<file path="config.mk">
export PLATFORM = asap7
export DESIGN_NAME = pipe_stage_reg
export DESIGN_NICKNAME = d
export VERILOG_FILES = /design/src/rtl/pipe_stage_reg.sv
export SDC_FILE = /design/constraint.sdc
export NUM_CORES = 1
export LEC_CHECK = 0
export BUFFER_PORTS_ARGS = -buffer_cell BUFx2_ASAP7_75t_R
export CORE_ASPECT_RATIO = 0.5
export CORE_UTILIZATION = 35
export CORNER = TC
export DETAILED_ROUTE_END_ITERATION = 7
export HOLD_SLACK_MARGIN = 2.0
export SLEW_MARGIN = 20
export SYNTH_ARGS = -nofsm -noshare
export SYNTH_HDL_FRONTEND = slang
export SYNTH_SLANG_ARGS = --single-unit
</file>
<file path="constraint.sdc">
# times in ps, capacitances in fF
create_clock -name clk -period 310 [get_ports clk]
set_input_delay 31 -clock clk [delete_from_list [all_inputs] [get_ports clk]]
set_output_delay 31 -clock clk [all_outputs]
set_load 2 [all_outputs]
</file>
<file path="src/rtl/pipe_stage_reg.sv">
// pipe_stage_reg: generic MIPS pipeline-stage register (F/D, D/E, E/M, M/W).
// Carries an opaque payload, the PC, the branch-delay-slot flag and a valid
// bit. It supports bubble insertion that keeps the PC/BD fields, exception
// redirection to a fixed handler PC, and a saturating bubble counter.
module pipe_stage_reg #(
  parameter int              DATA_W   = 64,
  parameter int              PC_W     = 32,
  parameter logic [PC_W-1:0] RESET_PC = 32'h0000_3000,
  parameter logic [PC_W-1:0] EXC_PC   = 32'h0000_4180,
  parameter int              CNT_W    = 16
) (
  input  logic              clk,
  input  logic              reset,
  input  logic              stall,
  input  logic              flush,
  input  logic              req,
  input  logic              in_valid,
  input  logic [DATA_W-1:0] in_data,
  input  logic [PC_W-1:0]   in_pc,
  input  logic              in_bd,
  output logic              out_valid,
  output logic [DATA_W-1:0] out_data,
  output logic [PC_W-1:0]   out_pc,
  output logic              out_bd,
  output logic              out_loaded,
  output logic [CNT_W-1:0]  bubble_cnt
);

  localparam logic [CNT_W-1:0] CNT_MAX = '1;
  localparam logic [CNT_W-1:0] CNT_ONE = CNT_W'(1);

  logic              valid_d,  valid_q;
  logic [DATA_W-1:0] data_d,   data_q;
  logic [PC_W-1:0]   pc_d,     pc_q;
  logic              bd_d,     bd_q;
  logic              loaded_d, loaded_q;
  logic [CNT_W-1:0]  cnt_d,    cnt_q;

  // Next-state selection. Priority: req > stall > flush > load. Reset is
  // applied in the register block so it overrides everything.
  always_comb begin
    valid_d  = valid_q;
    data_d   = data_q;
    pc_d     = pc_q;
    bd_d     = bd_q;
    loaded_d = 1'b0;
    cnt_d    = cnt_q;
    if (req) begin
      valid_d = 1'b0;
      data_d  = '0;
      pc_d    = EXC_PC;
      bd_d    = 1'b0;
    end else if (stall) begin
      // Hold everything; out_loaded drops because nothing new was captured.
    end else if (flush) begin
      // Bubble keeps PC/BD so an exception on it reports the right PC.
      valid_d = 1'b0;
      data_d  = '0;
      pc_d    = in_pc;
      bd_d    = in_bd;
      if (cnt_q != CNT_MAX) begin
        cnt_d = cnt_q + CNT_ONE;
      end
    end else begin
      // Payload is captured even for an invalid slot; valid qualifies it.
      valid_d  = in_valid;
      data_d   = in_data;
      pc_d     = in_pc;
      bd_d     = in_bd;
      loaded_d = in_valid;
    end
  end

  // Stage registers with synchronous active-high reset.
  always_ff @(posedge clk) begin
    if (reset) begin
      valid_q  <= 1'b0;
      data_q   <= '0;
      pc_q     <= RESET_PC;
      bd_q     <= 1'b0;
      loaded_q <= 1'b0;
      cnt_q    <= '0;
    end else begin
      valid_q  <= valid_d;
      data_q   <= data_d;
      pc_q     <= pc_d;
      bd_q     <= bd_d;
      loaded_q <= loaded_d;
      cnt_q    <= cnt_d;
    end
  end

  assign out_valid  = valid_q;
  assign out_data   = data_q;
  assign out_pc     = pc_q;
  assign out_bd     = bd_q;
  assign out_loaded = loaded_q;
  assign bubble_cnt = cnt_q;

endmodule
</file>
After elaboration in Yosys (flattened, before gate mapping)

Cells that the tools add are included.

Input port bits: 103
Word-level logic and storage cells: 19
Output and inout port bits: 115
Flip-flop bits (word level): 115

Bitwise logic cells: 2
Mux-type cells: 4
Equality and inequality tests: 2
Add/sub/neg operators: 1
Reduce and logical (&&, ||, !) cells: 3

Operators with widths:

| operator              | number |
|---|---|
| $mux 64               | 1 |
| $mux 15               | 2 |
| $add 16x1->16 const B | 1 |
| $ne 16x16->1 const B  | 1 |
| $reduce_and 4->1      | 1 |
| $reduce_or 3->1       | 1 |
| $ne 2x1->1 const B    | 1 |
| $not 1->1             | 2 |
| $reduce_or 2->1       | 1 |
| $mux 1                | 1 |

Depth between registers and ports, before layout

Gate-level depths: netlist of the first run.

Word-level depth: 2
Gate-level depth with buffers: 6
Gate-level depth less buffers: 4

Worst setup path before layout of the first run

OpenSTA, ideal clock, no wires.

Kind: register to register
From: reg cnt_q[8] (netlist: bubble_cnt[8])
To: reg cnt_q[13] (netlist: bubble_cnt[13])
Clock period less this slack: 265.2 ps
Path slack: 44.8 ps
Cell stages (with the launch flop): 6
Data required time: 292.0 ps
Library setup time: 18.0 ps
Arrival time: 247.2 ps
Buffers on the path: 1
Path through: DFFHQNx1 OR4x1 BUFx2 AOI211x1 AND5x1 AO21x2

Cells in the longest elaborated chain, start to end: 2
Elaborated cells on any way between the ends: 3
Those cells by class: add/sub: 1; eq/ne: 1; reduce/logical: 1

Ends and longest elaborated chain:

| item                                                                  | RTL line | RTL |
|---|---|---|
| start: declaration                                                    | 37       | `logic [CNT_W-1:0] cnt_d, cnt_q;` |
| start signal: assignment                                              | 89       | `cnt_q <= cnt_d;` |
| parallel branches: the longest is 2 deep, another holds $add 16x1->16 | n/a      |  |

Parallel ways; which one is timed is not known.
A chain may end at the register's enable or synchronous reset.

Worst setup path in the final report of the first run

From: reg cnt_q[0] (netlist: bubble_cnt[0])
To: reg cnt_q[10] (netlist: bubble_cnt[10])

Same word-level chain as after synthesis.

==> results_dict.tcl, run 1 <==
set metrics [dict create \
    vias_per_cell 6.17 \
    tns_ps 0 \
    rsz0062_at_grt "false" \
    tightest_slew_ps 126 \
    core_region_area_um2 193 \
    slew_viol_final 0 \
    slowest_stage "DFFHQNx1" \
    p_leak_nw 99.6 \
    synthCells 531 \
    path_cells "OR5x1 -> OR5x1 -> OR3x1 -> AOI221x1" \
    hold_path_class "input port to flip-flop" \
    cts_setup_buffers 0 \
    p_total_mw 1.12 \
    layout.cells.most_common "BUFx2" \
    setup.worst_path.class "flip-flop to flip-flop" \
    final_hold_viol_count 0 \
    worstPathMaxFanout 5 \
    whs_endpoint "out_data[16]" \
    synth_top_area_share_pct 48.3 \
    first_global_vias 6029 \
    crit_required_ps 375 \
    dp_hpwl_um 1210 \
    io_pins 218 \
    slew_headroom_pct 60.6 \
    fp-row-count 36 \
    hold_ws_ps 5.01 \
    synth_area_leaders "DFFHQNx1, AO22x1, AND2x2, INVx1, OA211x2" \
    synthDistinctLibCells 29 \
    place_congestion 0.569 \
    fp.dieW_um 21.9 \
    wl_per_cell_um 1.80 \
    cts_sinks 115 \
    numCtsBuffers 17 \
    postRouteWirelength_um 1810 \
    yosysTopAreaCell "DFFHQNx1" \
    gr-total-overflow 0 \
    r2r-start "bubble_cnt[0]" \
    cts_tree "done" \
    num_vias 6177 \
    peakVddDrop_mv 4.38 \
    worstHoldPathCells 4 \
    portBuffers 217 \
    critPathMaxStageDelay_ps 70 \
    syn-num-nets 634 \
    seq_area_frac_synth_pct 48.3 \
    ys_ff_latch 115 \
    first_pass_iters 4 \
    htree_levels 4 \
    power_density_mw_per_mm2 10800 \
    startpoint_type "flip-flop" \
    drive_gt1_share_pct 60.8 \
    syn_to_final_growth_pct 49.7 \
    root_buffer "BUFx4" \
    final_cell_mix "BUFx2, INVx1, DFFHQNx1, AND2x2, AO22x1" \
    endpoint_kind "flip-flop" \
    dieArea_um2 262 \
    skew_ps 4.80 \
    antenna_left 0 \
    track_usage_pct 8.37 \
    reg2reg_depth 4 \
    drc 0 \
    fillers 995 \
    start_util_pct 35.9 \
    arrival_ps 334 \
    outcome "completed" \
    dominantRegCellSynth "DFFHQNx1" \
    crit_top_cell "OR5x1" \
    drt_iter0_drc 114 \
    min_from "in_data[16]" \
    cts_max_path_buffers 2 \
    n_antenna_cell 0 \
    grt_pass1_wl_um 2760 \
    grt_max_degree 57 \
    maxCapViolations 0 \
    clock_latency_ps 82 \
    fin_crit_ps 268 \
    async_reset_ff_share_pct 0 \
    max_clock_freq_mhz 3730 \
    period_share_pct 86.6 \
    cts.clk_slew.worst_paths_ps 13 \
    rrSetupSlack_ps 42 \
    synth_warnings 1 \
    die_y_um 12.0 \
    r2r-end "bubble_cnt[10]" \
    nets 1019 \
    syn_area_per_cell_um2 0.131 \
    setup_viol 0 \
    synthesis.area_um2 69.4 \
]
[what timing repair did]
| item | in CTS | in global routing |
|---|---|---|
| setup endpoints to repair | 0 | 0 |
| hold buffers | 158 | 17 |
| gates resized for setup | 0 | 0 |
| endpoints found under the hold margin | 101 | 17 |
[flip-flops by register name, summed over array words and instances, names as in the netlist]
signal	flops
bubble_cnt	16
out_bd	1
out_data	64
out_loaded	1
out_pc	32
out_valid	1
[worst max path at each step]
stage | endpoint | cells after the start | slack (ps) | start
after floorplan | bubble_cnt[13] | 5 | 45 | bubble_cnt[8]
after global placement | bubble_cnt[10] | 4 | 45 | bubble_cnt[0]
final | bubble_cnt[10] | 4 | 42 | bubble_cnt[0]
after CTS | bubble_cnt[10] | 4 | 42 | bubble_cnt[0]
after detailed placement | bubble_cnt[10] | 4 | 43 | bubble_cnt[0]
after global routing | bubble_cnt[10] | 4 | 35 | bubble_cnt[0]
[per-stage QoR]
step / util [%] / cell area [um2] / setup WS (ps) / cells
finish: 53.8 / 104 / 41.6 / 1001
global route: 53.8 / 104 / 35.0 / 1001
CTS: 53.1 / 103 / 42.2 / 984
detailed placement: 44.3 / 85.6 / 43.1 / 794
global placement: 44.3 / 85.6 / 45.4 / 794
floorplan: - / 69.4 / 44.8 / 531
[cell families (layout without fill, tap and decap cells)]
logic type      Yosys count  after routing  synth area share, %
buf+inv                 155            553                 11.3
simple gates            135            135                 18.1
compound gates          126            126                 22.3
flops                   115            115                 48.3
[metal layers]
layer	share of wire [%]	GRT usage, %	wire [um]
M7	0.28	0.205	5
M6	0	0	0
M5	9.1	4.63	164
M4	7.9	2.66	142
M3	48	17.4	862
M2	35	16.3	630
[report_power, final]
part	switching (mW)	internal [mW]	leakage (nW)
logic	0.0559	0.0779	66.2
clock network	0.187	0.341	7.91
registers	0.00336	0.455	25.4
total	0.246	0.874	99.6
[final cells by class]
class                   count  area, um2  area share [%]
flip-flops and latches    115       33.5            32.3
repair buffers            402       29.5            28.4
multi-input cells         261       28.0            27.0
inverters                 119       5.21            5.01
clock buffers              28       5.19            5.00
well taps                  72       2.10            2.02
clock inverters             4      0.321           0.309
[cells in the mapped netlist, types with 2 or more instances]
library cell and instances:
NOR3x1 4, OAI21x1 5, OR2x2 30, AND5x1 3
OR5x1 2, OR3x1 6, BUFx2 34, AO31x2 2
OA211x2 32, NAND3x1 2, OR4x1 4, AND3x1 8
DFFHQNx1 115, AOI21x1 2, NOR2x1 8, AND4x1 3
AO32x1 12, BUFx3 2, NAND2x1 3, AOI221x1 2
OA21x2 4, INVx1 119, AND2x2 60, AO22x1 52
AO21x1 13
[critical path, delay by kind of cell (launching register included)]
family	cells	cell delay, ps
compound gates	1	17
flops	1	70
simple gates	3	165
Power figures use the tool's default switching activity.
==> run 2, diff against run 1 <==
--- a/config.mk
+++ b/config.mk
@@ -9,6 +9,7 @@
 export CORE_ASPECT_RATIO = 0.5
 export CORE_UTILIZATION = 35
 export CORNER = TC
+export CTS_BUF_LIST = BUFx4_ASAP7_75t_R BUFx8_ASAP7_75t_R
 export DETAILED_ROUTE_END_ITERATION = 7
 export HOLD_SLACK_MARGIN = 2.0
 export SLEW_MARGIN = 20
==> run 2 against run 1 <==
Net effect:
- final cell count fell by 7.7%
- first-iteration DRC count rose by 24%
- combinational power fell by 11%
- worst hold slack improved by 2.4 ps
- clock-buffer cell count fell by 4
- critical path depth did not move
- global-route usage fell by 0.38 points
- non-clock buffer count fell by 77
- final area fell by 6.2%
- flip-flop and latch count did not move
- maximum frequency fell by 0.20%
- critical path type unchanged
==> results_dict.tcl, run 2 (synthesis results as in run 1) <==
set metrics [dict create \
    route.m3.wl_um 805 \
    final_cell_mix "BUFx2, INVx1, DFFHQNx1, AND2x2, AO22x1" \
    drt-m2-wl_um 623 \
    cts.clk_slew.worst_paths_ps 15 \
    pwr-share-comb_pct 11.7 \
    track_usage_pct 7.99 \
    dieArea_um2 262 \
    power_frac_clock_pct 42.9 \
    setup.worst_path.class "flip-flop to flip-flop" \
    start_util_pct 35.9 \
    cts_resized 0 \
    drt_iter0_drc 141 \
    die_y_um 12.0 \
    syn_to_final_growth_pct 40.3 \
    gr-total-overflow 0 \
    max_clock_freq_mhz 3720 \
    antenna_left 0 \
    slowest_stage "DFFHQNx1" \
    htree_levels 4 \
    arrival_ps 330 \
    core_region_area_um2 193 \
    num_vias 5816 \
    fillers 1023 \
    n_antenna_cell 0 \
    peakVddDrop_mv 3.25 \
    place_congestion 0.569 \
    nets 942 \
    io_pins 218 \
    dp_hpwl_um 1210 \
    dpl_cell_area_um2 85.6 \
    p_leak_nw 91.8 \
    drc 0 \
    root_buffer "BUFx4" \
    startpoint_type "flip-flop" \
    slew_viol_final 0 \
    internal_power_uw 779 \
    grt_pass1_wl_um 2620 \
    wl_per_cell_um 1.87 \
    layout.cells.most_common "BUFx2" \
    first_pass_iters 3 \
    tightest_slew_ps 137 \
    fp-row-count 36 \
    crit_required_ps 371 \
    worst_slack_ps 41.0 \
    place_ws_ps 43.1 \
    cts_max_path_buffers 2 \
    skew_ps 4.60 \
    endpoint_kind "flip-flop" \
    hold_path_class "input port to flip-flop" \
    final_util_pct 50.4 \
    clock_latency_ps 77 \
    grt_max_degree 57 \
    power.switching_uw 231 \
    slew_headroom_pct 57.3 \
    setup_viol 0 \
    m4_length_um 130 \
    critPathMaxStageDelay_ps 70 \
    numCtsBuffers 17 \
    fp.dieW_um 21.9 \
    outcome "completed" \
    worstPathMaxFanout 5 \
    cts_sinks 115 \
    rsz0062_at_grt "false" \
    vias_per_cell 6.29 \
    maxCapViolations 0 \
    crit_top_cell "OR5x1" \
    drive_gt1_share_pct 57.3 \
    power_density_mw_per_mm2 10400 \
    postRouteWirelength_um 1730 \
    cts_tree "done" \
    fin_crit_ps 269 \
    portBuffers 217 \
    first_global_vias 5591 \
    seq_power_share_pct 45.3 \
    hold_ws_ps 7.41 \
    cts_setup_buffers 0 \
    period_share_pct 86.8 \
    tns_ps 0 \
    path_cells "OR5x1 -> OR5x1 -> OR3x1 -> AOI221x1" \
    largest_reg_flops 64 \
    p_sw_share_pct 22.9 \
    final_hold_viol_count 0 \
    finalInstanceArea_um2 97.4 \
]
run 2: cell count changes in the layout (fill, tap and decap cells not counted), sizes merged:
cell / change
BUF: -81
INV: +4
run 2: power groups by stage:
stage	clock network, mW	logic (mW)	registers, mW
2_1_floorplan	0	0.0596	0.471
3_3_place_gp	0	0.0975	0.471
3_5_place_dp	0	0.0977	0.471
4_1_cts	0.440	0.116	0.458
5_1_grt	0.457	0.125	0.457
6_report	0.434	0.119	0.458
run 2: critical path, delay by kind of cell, from the launching register on:
kind / cells / cell delay (ps)
DFF: 1 / 70
and+or+nand+nor: 3 / 165
AOI/OAI and AO/OA: 1 / 17
run 2: worst paths after layout:
path | from | end | depth (start not counted) | slack (ps)
setup / recovery | bubble_cnt[0] | bubble_cnt[10] | 4 | 41
hold / removal | in_pc[17] | out_pc[17] | 3 | 7
setup reg to reg | bubble_cnt[0] | bubble_cnt[10] | 4 | 41
hold reg to reg | bubble_cnt[15] | bubble_cnt[15] | 1 | 58
run 2: per-layer routing:
layer  track usage, %  vias up  part of all wire, %
M5               4.75        0                  9.7
M2               15.9     2917                   36
M4               2.66      189                  7.5
M7                  0        -                    0
M3               16.0      352                   47
M1                  -     2358                    -
M6                  0        0                    0
run 2: layout make-up:
type / count / area [um2] / share of cell area (%)
tap: 72 / 2.10 / 2.16
clock buffer: 24 / 4.05 / 4.16
inverter: 119 / 5.21 / 5.35
timing repair buffer: 325 / 23.9 / 24.5
multi-input combinational: 261 / 28.0 / 28.8
clock inverter: 8 / 0.583 / 0.599
sequential: 115 / 33.5 / 34.4
run 2: per-stage QoR:
stage               total power [mW]  std cells
global route                    1.04        924
detailed placement             0.569        794
CTS                             1.01        910
finish                          1.01        924
global placement               0.569        794
floorplan                      0.531        531
run 2: repair_timing:
item                                    CTS  global route
endpoints found under the setup margin    0             0
hold buffers                             84            14
hold endpoints to repair                 76            14
==> run 3, diff against run 2 <==
--- a/config.mk
+++ b/config.mk
@@ -11,6 +11,7 @@
 export CORNER = TC
 export CTS_BUF_LIST = BUFx4_ASAP7_75t_R BUFx8_ASAP7_75t_R
 export DETAILED_ROUTE_END_ITERATION = 7
+export GPL_TIMING_DRIVEN = 0
 export HOLD_SLACK_MARGIN = 2.0
 export SLEW_MARGIN = 20
 export SYNTH_ARGS = -nofsm -noshare
==> run 3 against run 2 <==
Net effect:
- sequential power is essentially flat
- first-iteration DRC count shrank 33%
- final cell count grew 2.7%
==> results_dict.tcl, run 3 (synthesis results as in run 1) <==
set metrics [dict create \
    outcome "completed" \
    cts.clk_slew.worst_paths_ps 16 \
    arrival_ps 344 \
    tns_ps 0 \
    crit_required_ps 374 \
    dp_hpwl_um 1330 \
    portBuffers 216 \
    critPathMaxStageDelay_ps 73 \
    cts_max_path_buffers 2 \
    cp_top_family "simple AND/OR/NAND/NOR gates" \
    io_pins 218 \
    vias_per_cell 6.23 \
    final_hold_viol_count 0 \
    final_util_pct 51.0 \
    clock_latency_ps 77 \
    drc 0 \
    antenna_left 0 \
    setup.worst_path.class "flip-flop to flip-flop" \
    max_clock_freq_mhz 3570 \
    worstPathMaxFanout 7 \
    maxCapViolations 0 \
    place_congestion 0.554 \
    dieArea_um2 262 \
    n_antenna_cell 0 \
    layout.cells.most_common "BUFx2" \
    nets 967 \
    m4_length_um 128 \
    core_region_area_um2 193 \
    track_usage_pct 8.33 \
    hold_path_class "input port to flip-flop" \
    largest_reg_flops 64 \
    setup_viol 0 \
    final_cell_mix "BUFx2, INVx1, DFFHQNx1, AND2x2, AO22x1" \
    slew_viol_final 0 \
    cts_sinks 115 \
    fillers 1028 \
    gr-total-overflow 0 \
    path_cells "OR4x1 -> BUFx2 -> AOI211x1 -> AND5x1 -> AO21x2" \
    power_density_mw_per_mm2 9900 \
    die_y_um 12.0 \
    num_vias 5914 \
    cts_setup_buffers 0 \
    skew_ps 3.88 \
    drt_iter0_drc 95 \
    multi_input_area_um2 28.0 \
    grt_max_degree 17 \
    root_buffer "BUFx4" \
    finalInstanceArea_um2 98.5 \
    period_share_pct 90.4 \
    rsz0062_at_grt "false" \
    route.m3.wl_um 838 \
    p_leak_nw 92.4 \
    fp.dieW_um 21.9 \
    wl_per_cell_um 1.88 \
    first_global_vias 5717 \
    worst-path-buf-inv 1 \
    numCtsBuffers 17 \
    ff_latch_area_um2 33.5 \
    startpoint_type "flip-flop" \
    peakVddDrop_mv 3.60 \
    first_pass_iters 4 \
    slew_headroom_pct 71.3 \
    fp-row-count 36 \
    slowest_stage "DFFHQNx1" \
    cts_resized 0 \
    tightest_slew_ps 91.8 \
    start_util_pct 35.9 \
    drt-m2-wl_um 658 \
    syn_to_final_growth_pct 42.0 \
    drive_gt1_share_pct 58.5 \
    grt_pass1_wl_um 2730 \
    fin_crit_ps 280 \
    postRouteWirelength_um 1790 \
    htree_levels 4 \
    dpl_cell_area_um2 87.2 \
    cts_tree "done" \
    endpoint_kind "flip-flop" \
]
run 3: worst min-delay path, cell delays in order:
cell and delay [ps]:
BUFx2 13, OR2x2 16, OA211x2 22
run 3: where the power goes:
group / leakage, nW / internal, mW / switching, mW / total, mW
clock: 5.33 / 0.207 / 0.187 / 0.394
sequential: 25.4 / 0.454 / 0.00337 / 0.457
combinational: 61.7 / 0.0700 / 0.0536 / 0.124
run 3: per-stage QoR:
step / std cells / worst slack [ps] / power [mW] / hold WS [ps]
6_report: 949 / 29.7 / 0.975 / 6.99
5_1_grt: 949 / 19.4 / 1.00 / 2.11
4_1_cts: 934 / 29.1 / 0.979 / 2.50
3_5_place_dp: 819 / 28.2 / 0.574 / 51.7
3_3_place_gp: 819 / 30.7 / 0.574 / 51.2
2_1_floorplan: 531 / 44.8 / 0.531 / 32.9
run 3: final timing paths:
check	startpoint	to	slack, ps	cells after the start
worst max register to register	bubble_cnt[8]	bubble_cnt[13]	30	5
worst max-delay path	bubble_cnt[8]	bubble_cnt[13]	30	5
worst min-delay path	in_pc[29]	out_pc[29]	7	3
worst min register to register	bubble_cnt[15]	bubble_cnt[15]	57	1
run 3: layer usage:
| metal | up-vias | GRT usage, % | part of all wire, % |
|---|---|---|---|
| M6 | 0 | 0 | 0 |
| M2 | 2974 | 17.0 | 37 |
| M5 | 4 | 3.93 | 9.0 |
| M7 | - | 0 | 0 |
| M4 | 193 | 3.05 | 7.2 |
| M1 | 2408 | - | - |
| M3 | 335 | 16.9 | 47 |
run 3: cell type report:
type,instances,share of cell area [%]
Buffer,36,2.69
Clock buffer,18,3.12
Clock inverter,14,1.08
Inverter,119,5.28
Multi-Input combinational cell,261,28.4
Sequential cell,115,34.0
Tap cell,72,2.13
Timing Repair Buffer,314,23.2
run 3: timing repair:
item                                    CTS  global route
endpoints found under the hold margin    75            15
hold buffers                             83            15
endpoints found under the setup margin    0             0
